### src/rtl/cache_mem_responder.sv
// Burst read/write responder in front of a small word-addressed memory.
// Latency: grant one cycle after request in IDLE; read data combinational from the array in RD_DATA.
// Backpressure: read beats hold while rd_ready=0; write beats accepted whenever wr_valid in WR_DATA.
module cache_mem_responder #(
   parameter int mem_depth  = 32,
   parameter int data_width = 32,
   parameter int addr_width = 32
) (
   input  logic                  clk,
   input  logic                  rst,
   input  logic                  rd_req,
   input  logic [addr_width-1:0] rd_addr,
   input  logic [15:0]           rd_len,
   output logic                  rd_gnt,
   output logic                  rd_valid,
   output logic [data_width-1:0] rd_data,
   input  logic                  rd_ready,
   output logic                  rd_done,
   input  logic                  wr_req,
   input  logic [addr_width-1:0] wr_addr,
   input  logic [15:0]           wr_len,
   output logic                  wr_gnt,
   input  logic                  wr_valid,
   input  logic [data_width-1:0] wr_data,
   input  logic                  wr_last,
   output logic                  wr_ready,
   output logic                  wr_done,
   output logic                  len_err,
   output logic                  busy
);

   localparam int IW = $clog2(mem_depth);

   typedef enum logic [2:0] {
      IDLE, RD_GNT, RD_DATA, RD_DONE, WR_GNT, WR_DATA, WR_DONE
   } state_t;

   state_t          state_q, state_d;
   logic [IW-1:0]   addr_q, addr_d;
   logic [15:0]     len_q, len_d;
   logic [16:0]     beat_q, beat_d;
   logic            last_wr_q, last_wr_d;   // 1 = write was the most recent grant

   logic [data_width-1:0] mem_q [mem_depth];

   logic [IW-1:0]   idx;
   logic [16:0]     beat_inc;
   logic            mem_we;

   // Only the low index bits of the request addresses select a word.
   logic unused_addr_bits;
   assign unused_addr_bits = ^{rd_addr[addr_width-1:IW], wr_addr[addr_width-1:IW]};

   // Word index wraps naturally modulo mem_depth; counter saturates at all-ones.
   assign idx      = addr_q + beat_q[IW-1:0];
   assign beat_inc = (beat_q == 17'h1ffff) ? beat_q : beat_q + 17'd1;

   // Next-state, datapath updates and state-decoded outputs.
   always_comb begin
      state_d   = state_q;
      addr_d    = addr_q;
      len_d     = len_q;
      beat_d    = beat_q;
      last_wr_d = last_wr_q;
      mem_we    = 1'b0;
      rd_gnt    = 1'b0;
      rd_valid  = 1'b0;
      rd_data   = '0;
      rd_done   = 1'b0;
      wr_gnt    = 1'b0;
      wr_ready  = 1'b0;
      wr_done   = 1'b0;
      len_err   = 1'b0;
      busy      = (state_q != IDLE);
      case (state_q)
         IDLE: begin
            // On a tie the class not granted last wins.
            if (rd_req && (!wr_req || last_wr_q)) begin
               state_d   = RD_GNT;
               last_wr_d = 1'b0;
            end else if (wr_req) begin
               state_d   = WR_GNT;
               last_wr_d = 1'b1;
            end
         end
         RD_GNT: begin
            rd_gnt  = 1'b1;
            addr_d  = rd_addr[IW-1:0];
            len_d   = rd_len;
            beat_d  = '0;
            state_d = (rd_len == 16'd0) ? RD_DONE : RD_DATA;
         end
         RD_DATA: begin
            rd_valid = 1'b1;
            rd_data  = mem_q[idx];
            if (rd_ready) begin
               beat_d = beat_inc;
               if (beat_inc == {1'b0, len_q}) state_d = RD_DONE;
            end
         end
         RD_DONE: begin
            rd_done = 1'b1;
            state_d = IDLE;
         end
         WR_GNT: begin
            wr_gnt  = 1'b1;
            addr_d  = wr_addr[IW-1:0];
            len_d   = wr_len;
            beat_d  = '0;
            state_d = WR_DATA;
         end
         WR_DATA: begin
            wr_ready = 1'b1;
            if (wr_valid) begin
               mem_we = 1'b1;
               beat_d = beat_inc;
               // Only wr_last ends the burst; the declared length is advisory.
               if (wr_last) state_d = WR_DONE;
            end
         end
         WR_DONE: begin
            wr_done = 1'b1;
            len_err = (beat_q != {1'b0, len_q});
            state_d = IDLE;
         end
         default: state_d = IDLE;
      endcase
   end

   // Control registers with synchronous reset; read wins the first tie.
   always_ff @(posedge clk) begin
      if (rst) begin
         state_q   <= IDLE;
         addr_q    <= '0;
         len_q     <= '0;
         beat_q    <= '0;
         last_wr_q <= 1'b1;
      end else begin
         state_q   <= state_d;
         addr_q    <= addr_d;
         len_q     <= len_d;
         beat_q    <= beat_d;
         last_wr_q <= last_wr_d;
      end
   end

   // Backing store is never cleared; a reset edge blocks the write of that cycle.
   always_ff @(posedge clk) begin
      if (!rst && mem_we) mem_q[idx] <= wr_data;
   end

endmodule
### config.mk
export PLATFORM = ihp-sg13g2
export DESIGN_NAME = cache_mem_responder
export DESIGN_NICKNAME = d
export VERILOG_FILES = /design/src/rtl/cache_mem_responder.sv
export SDC_FILE = /design/constraint.sdc
export NUM_CORES = 1
export LEC_CHECK = 0
export BUFFER_PORTS_ARGS = -buffer_cell sg13g2_buf_2
export CAP_MARGIN = 20
export CORE_MARGIN = 30
export CORE_UTILIZATION = 23
export CTS_BUF_LIST = sg13g2_buf_16
export CTS_CLUSTER_SIZE = 4
export DETAILED_ROUTE_END_ITERATION = 12
export SLEW_MARGIN = 20
export SYNTH_ARGS = -nofsm -noshare
export SYNTH_HDL_FRONTEND = slang
export SYNTH_SLANG_ARGS = --single-unit
### constraint.sdc
create_clock -name clk -period 1.9 [get_ports clk]
set_input_delay 0.38 -clock clk [delete_from_list [all_inputs] [get_ports clk]]
set_output_delay 0.38 -clock clk [all_outputs]
set_load 0.005 [all_outputs]
==> impl_metrics.env, run 1 <==
export IMPL_status="finished, violations left"
export IMPL_violations="fanout limit, setup timing"
export IMPL_fin_skew_ns=0.02824
export IMPL_drv_cap=0
export IMPL_tritoncts="built"
export IMPL_insertion_delay_ns=0.44
export IMPL_cts_max_path_buffers=4
export IMPL_report_power_total_mw=90.76
export IMPL_wl_per_cell_um=34.90
export IMPL_synth_area_um2=93810
export IMPL_cp_max_fo=8
export IMPL_htree_levels=6
export IMPL_endpoint_kind="output pin"
export IMPL_r2r_slack_ns=-0.16
export IMPL_die_w_um=698.6
export IMPL_slew_viol_final=0
export IMPL_critPathTopFamily="compound AO/OA/AOI/OAI gates"
export IMPL_dr_pass1_iters=5
export IMPL_crit_chain="buf_1 > a22oi_1 > o21ai_1 > a21oi_1 > buf_4 > mux2_1 > a21o_1 > buf_8 > buf_8 > a22oi_1 > a21oi_2 > buf_8 > buf_8"
export IMPL_critPathLaunchType="register"
export IMPL_grt_pass1_wl_mm=317.9
export IMPL_finalSetupViolCount=740
export IMPL_wl_metal3_mm=89.27
export IMPL_holdPathEnd="len_q[11]"
export IMPL_avgSynthCellArea_um2=21.96
export IMPL_ys_seq_area_frac=0.5568
export IMPL_dpl_cell_area_um2=108300
export IMPL_antenna_found_initial=1
export IMPL_cp_required_ns=1.52
export IMPL_wl_metal4_mm=8.268
export IMPL_fin_crit_ns=2.544
export IMPL_yosysWarnings=1
export IMPL_critPathMaxStageDelay_ns=0.21
export IMPL_rr_worst_depth=14
export IMPL_ios=175
export IMPL_holdWs_ns=0.1413
export IMPL_ys_ff_latch=1066
export IMPL_hold_depth=3
export IMPL_vias=37920
export IMPL_r2r_end="mem_q[26][6]"
export IMPL_highest_layer="Metal5"
export IMPL_area_growth_pct=37.50
export IMPL_die_area_um2=488100
export IMPL_crit_type="reg -> out"
export IMPL_drive_above_1_share=0.1915
export IMPL_cts_buffers=348
export IMPL_drt_metal2_wl_mm=119.6
export IMPL_dp_hpwl_mm=159.3
export IMPL_placementRows=168
export IMPL_worst_slew_pin_slew_ns=0.3370
export IMPL_grt_max_degree=17
export IMPL_nNetsFinal=6326
export IMPL_critPathSlowestCell="a22oi_1"
export IMPL_synth_main_ff_cell="dfrbpq_1"
export IMPL_p_leak_nw=18510
export IMPL_fin_ws_ns=-0.6443
export IMPL_place_congestion=0.4633
export IMPL_period_share=1.339
export IMPL_first_iter_violations=2160
export IMPL_grt_pass1_vias=39450
export IMPL_rsz0062_at_grt="true"
export IMPL_drc_errors=0
export IMPL_clkTransAtPathRegs_ns=0.02
export IMPL_finalInstanceArea_um2=129000
export IMPL_grt_use_total=0.05568
export IMPL_num_antenna_cells=0
export IMPL_viasPerCell=6.093
export IMPL_maxSlewHeadroom=0.8656
export IMPL_fp_coreArea_um2=405100
export IMPL_clock_sink_count=1066
export IMPL_taps=0
export IMPL_synthCells=4271
export IMPL_cp_common_cell="buf_8"
export IMPL_routed_wl_mm=217.2
export IMPL_r2r_start="beat_q[1]"
export IMPL_overflow=0
export IMPL_ir_drop_mv=47.57
export IMPL_yosysUniqueCellTypes=37
export IMPL_hold_viol=0
export IMPL_postRouteAntennaNets=0
export IMPL_port_buffers=120
export IMPL_start_util=0.2316
export IMPL_cp_num_buf_inv=6
export IMPL_crit_arrival_ns=2.16
export IMPL_n_fill_cell=25010
export IMPL_fmax_mhz=393.0
export IMPL_power_density_nw_per_um2=703.7
export IMPL_worstHoldStart="wr_len[11]"
export IMPL_drv_fanout=1
export IMPL_hold_class="in -> reg"
export IMPL_clock_tree_root_cell="buf_16"
export IMPL_dp_cells=5770
export IMPL_die_height_um=698.6
export IMPL_instances_no_fill=6223
==> Yosys cell counts, types with 23 or more instances <==
library cell / n / area (um2)
nand2_1: 541 / 3926
a21oi_1: 79 / 716.7
mux2_1: 1047 / 19000
nor3_1: 37 / 335.7
and2_1: 146 / 1325
buf_2: 146 / 1325
a22oi_1: 330 / 3580
buf_8: 88 / 2076
buf_16: 34 / 1542
nand4_1: 267 / 2907
dfrbpq_1: 1066 / 52220
o21ai_1: 23 / 208.7
buf_4: 63 / 914.5
buf_1: 172 / 1248
nor2_1: 52 / 377.4
==> worst max path at each step <==
| stage | start | to | cells past startpoint |
|---|---|---|---|
| final | beat_q[1] | rd_data[4] | 13 |
| after detailed placement | addr_q[0] | rd_data[7] | 12 |
| after CTS | addr_q[1] | rd_data[16] | 12 |
| after floorplan | beat_q[1] | rd_data[10] | 12 |
| after global placement | addr_q[0] | rd_data[7] | 12 |
| after global routing | beat_q[1] | rd_data[4] | 13 |
==> per-stage QoR <==
step | setup TNS, ns | utilization | worst slack [ns]
floorplan | 0 | - | 0.2115
global placement | -79.00 | 0.2672 | -0.4390
detailed placement | -98.83 | 0.2673 | -0.4385
CTS | -77.14 | 0.3161 | -0.7487
global route | -235.71 | 0.3184 | -0.9346
finish | -59.96 | 0.3184 | -0.6443
==> layer usage <==
| layer | global-route usage | vias to the layer above |
|---|---|---|
| Metal2 | 0.1427 | 17920 |
| Metal1 | - | 18960 |
| Metal4 | 0.002249 | 8 |
| Metal3 | 0.08347 | 1031 |
| Metal5 | 0 | - |
==> state kept, by name (all words and copies together), names as in the netlist <==
name,cells
beat_q,17
mem_q,1024
state_q,3
addr_q,5
len_q,16
last_wr_q,1
==> placed cells by master (no fill, tap or decap), types with 50 or more instances in the layout <==
master,Yosys,final
nand4_1,267,267
buf_16,34,502
a21oi_1,79,53
and2_1,146,140
tiehi,1,1066
nand2_1,541,519
mux2_1,1047,1045
buf_2,146,234
dfrbpq_1,1066,1055
a22oi_1,330,330
buf_1,172,311
nor2_1,52,50
buf_8,88,231
buf_4,63,104
==> tightest hold or removal path: cells and delay by family <==
| family | cells | cell delay [ns] |
|---|---|---|
| and+or+nand+nor | 2 | 0.10 |
| buffers and inverters | 1 | 0.06 |
==> power breakdown <==
group	switching (mW)	internal (mW)
combinational	9.04	9.77
sequential	0.557	32.3
clock	10.1	29.0
==> area by class of cell <==
class                   instances  area, um2  area share
clock buffers                 381      17280      0.1340
repair buffers               1008      16940      0.1313
tie cells                    1066       7737     0.05998
clock inverters                 1      7.258  0.00005627
multi-input cells            2686      34690      0.2690
inverters                      15      81.65   0.0006330
flip-flops and latches       1066      52240      0.4050
==> logic make-up (layout without fill, tap and decap cells) <==
logic type	Yosys count	count (layout)	share of synthesized area
AO/OA/AOI/OAI	445	445	0.04991
XOR/XNOR	33	33	0.005107
buffers and inverters	518	1405	0.07662
flip-flops	1066	1066	0.5568
multiplexers	1047	1047	0.2025
other	1	1066	0.00007738
AND/OR/NAND/NOR	1161	1161	0.1090
==> repair_timing <==
action	CTS	global route
hold buffers	1	6
hold endpoints to repair	2	6
setup endpoints to repair	1016	1053
pin swaps	168	82
setup buffers	38	33
gates resized for setup	242	68
(Power assumes the default switching activity.)
==> inputs of run 2 (changes only) <==
--- a/config.mk
+++ b/config.mk
@@ -5,13 +5,13 @@
 export SDC_FILE = /design/constraint.sdc
 export NUM_CORES = 1
 export LEC_CHECK = 0
-export BUFFER_PORTS_ARGS = -buffer_cell sg13g2_buf_2
 export CAP_MARGIN = 20
 export CORE_MARGIN = 30
 export CORE_UTILIZATION = 23
 export CTS_BUF_LIST = sg13g2_buf_16
 export CTS_CLUSTER_SIZE = 4
 export DETAILED_ROUTE_END_ITERATION = 12
+export DONT_BUFFER_PORTS = 1
 export SLEW_MARGIN = 20
 export SYNTH_ARGS = -nofsm -noshare
 export SYNTH_HDL_FRONTEND = slang
==> run 2 against run 1 <==
- the run still ends with fanout limit, setup timing unresolved
- register-to-register slack better by 0.03 ns
- die area is the same
- fmax fell by 0.89%
- first-iteration DRC count down 2.5%
- final cell count down 2.6%
- sequential power about the same
- clock skew decreased by 0.0027 ns
- sequential share of layout area grew 0.22 points
- highest routed layer unchanged
- worst setup slack got worse by 0.023 ns
- clock-buffer cell count unchanged
- design area shrank 0.57%
==> impl_metrics.env, run 2 (synthesis results as in run 1) <==
export IMPL_largest_register_ffs=1024
export IMPL_clkTransAtPathRegs_ns=0.02
export IMPL_nNetsFinal=6153
export IMPL_area_growth_pct=36.72
export IMPL_status="finished, violations left"
export IMPL_report_power_total_mw=90.78
export IMPL_viasPerCell=6.091
export IMPL_violations="fanout limit, setup timing"
export IMPL_insertion_delay_ns=0.44
export IMPL_cts_max_path_buffers=4
export IMPL_r2r_end="mem_q[31][4]"
export IMPL_critPathLaunchType="register"
export IMPL_reg_largest_list="mem_q x1024, beat_q x17, len_q x16"
export IMPL_hold_class="in -> reg"
export IMPL_clock_tree_root_cell="buf_16"
export IMPL_drc_errors=0
export IMPL_endpoint_kind="output pin"
export IMPL_slew_viol_final=0
export IMPL_p_leak_nw=18570
export IMPL_grt_max_degree=38
export IMPL_die_height_um=698.6
export IMPL_fin_crit_ns=2.567
export IMPL_taps=0
export IMPL_crit_arrival_ns=2.19
export IMPL_antenna_found_initial=2
export IMPL_power_density_nw_per_um2=707.9
export IMPL_rsz0062_at_grt="true"
export IMPL_dp_cells=5525
export IMPL_finalSetupViolCount=355
export IMPL_postRouteAntennaNets=0
export IMPL_dp_hpwl_mm=150.1
export IMPL_placementRows=168
export IMPL_routed_wl_mm=214.3
export IMPL_grt_pass1_vias=38350
export IMPL_drive_above_1_share=0.1790
export IMPL_period_share=1.351
export IMPL_fin_skew_ns=0.02559
export IMPL_fmax_mhz=389.5
export IMPL_worst_slew_pin_slew_ns=0.3815
export IMPL_wl_per_cell_um=35.36
export IMPL_ir_drop_mv=16.78
export IMPL_cp_max_fo=8
export IMPL_fp_coreArea_um2=405100
export IMPL_hold_viol=0
export IMPL_hold_depth=1
export IMPL_die_w_um=698.6
export IMPL_port_buffers=0
export IMPL_place_congestion=0.4647
export IMPL_dr_pass1_iters=5
export IMPL_start_util=0.2316
export IMPL_cts_buffers=348
export IMPL_instances_no_fill=6059
export IMPL_drv_fanout=8
export IMPL_regMostFlops="mem_q"
export IMPL_r2r_slack_ns=-0.13
export IMPL_drv_cap=0
export IMPL_ios=175
export IMPL_cp_required_ns=1.52
export IMPL_crit_type="reg -> out"
export IMPL_fin_ws_ns=-0.6672
export IMPL_layout_cells_most_common="tiehi"
export IMPL_n_fill_cell=25060
export IMPL_maxSlewHeadroom=0.8479
export IMPL_worstSetupStartpoint="addr_q[1]"
export IMPL_htree_levels=6
export IMPL_vias=36910
export IMPL_die_area_um2=488100
export IMPL_r2r_start="addr_q[1]"
export IMPL_grt_pass1_wl_mm=308.2
export IMPL_rr_worst_depth=14
export IMPL_clock_sink_count=1066
export IMPL_tritoncts="built"
export IMPL_first_iter_violations=2107
export IMPL_layout_common_cells="1066 x tiehi, 1063 x dfrbpq_1, 1047 x mux2_1"
export IMPL_worstSetupEndpoint="rd_data[4]"
export IMPL_overflow=0
export IMPL_grt_use_total=0.05378
run 2: what timing repair did:
action | in CTS | in global routing
hold endpoints to repair | 46 | 82
setup buffers | 43 | 47
hold buffers | 21 | 34
gates resized for setup | 215 | 150
pin swaps | 208 | 142
setup endpoints to repair | 1053 | 1065
run 2: critical path: stages, from the launching register on:
cell and delay [ns]:
dfrbpq_2 0.18, xnor2_1 0.16, buf_1 0.12, mux2_1 0.18
buf_8 0.12, buf_16 0.10, buf_1 0.08, buf_8 0.08
buf_8 0.08, nand2_1 0.05, nand4_1 0.11, and2_1 0.11
a22oi_1 0.08, buf_2 0.12, a21oi_2 0.09, buf_8 0.10
run 2: power by group:
group | switching (mW) | internal [mW]
combinational | 8.86 | 9.92
sequential | 0.567 | 32.3
clock | 10.1 | 29.0
run 2: metal layers:
layer   wire (um)  GRT usage
Metal2     116900     0.1342
Metal5         52          0
Metal4       7190   0.002274
Metal3      90140    0.08344
run 2: through the flow:
stage                     setup WS [ns]  cell area (um2)  TNS, ns  utilization  hold slack, ns
final                           -0.6672           128200   -36.07       0.3166         0.08862
after global placement          -0.3578           105600  -188.29       0.2607          0.3081
after floorplan                  0.2115           101500        0            -          0.2965
after detailed placement        -0.7129           105600  -159.52       0.2608          0.3094
after CTS                       -0.8094           125600  -138.55       0.3100        0.001636
after global routing            -0.9777           128200  -197.81       0.3165       0.0005401
run 2: cell type report:
| cell class | instances | area (um2) | area share |
|---|---|---|---|
| clock inverters | 1 | 7.258 | 0.00005659 |
| tie cells | 1066 | 7737 | 0.06032 |
| inverters | 15 | 81.65 | 0.0006366 |
| multi-input cells | 2686 | 34730 | 0.2708 |
| repair buffers | 835 | 16140 | 0.1258 |
| flip-flops and latches | 1066 | 52230 | 0.4072 |
| clock buffers | 381 | 17280 | 0.1348 |
| diodes | 9 | 48.99 | 0.0003820 |
run 2: worst min-delay path by stage:
stage	startpoint	endpoint	slack [ns]
floorplan	last_wr_q	last_wr_q	0.30
global placement	mem_q[30][19]	mem_q[30][19]	0.31
detailed placement	mem_q[24][19]	mem_q[24][19]	0.31
CTS	wr_data[17]	mem_q[12][17]	0.002
global route	wr_data[27]	mem_q[23][27]	0.0005
finish	wr_data[24]	mem_q[29][24]	0.09
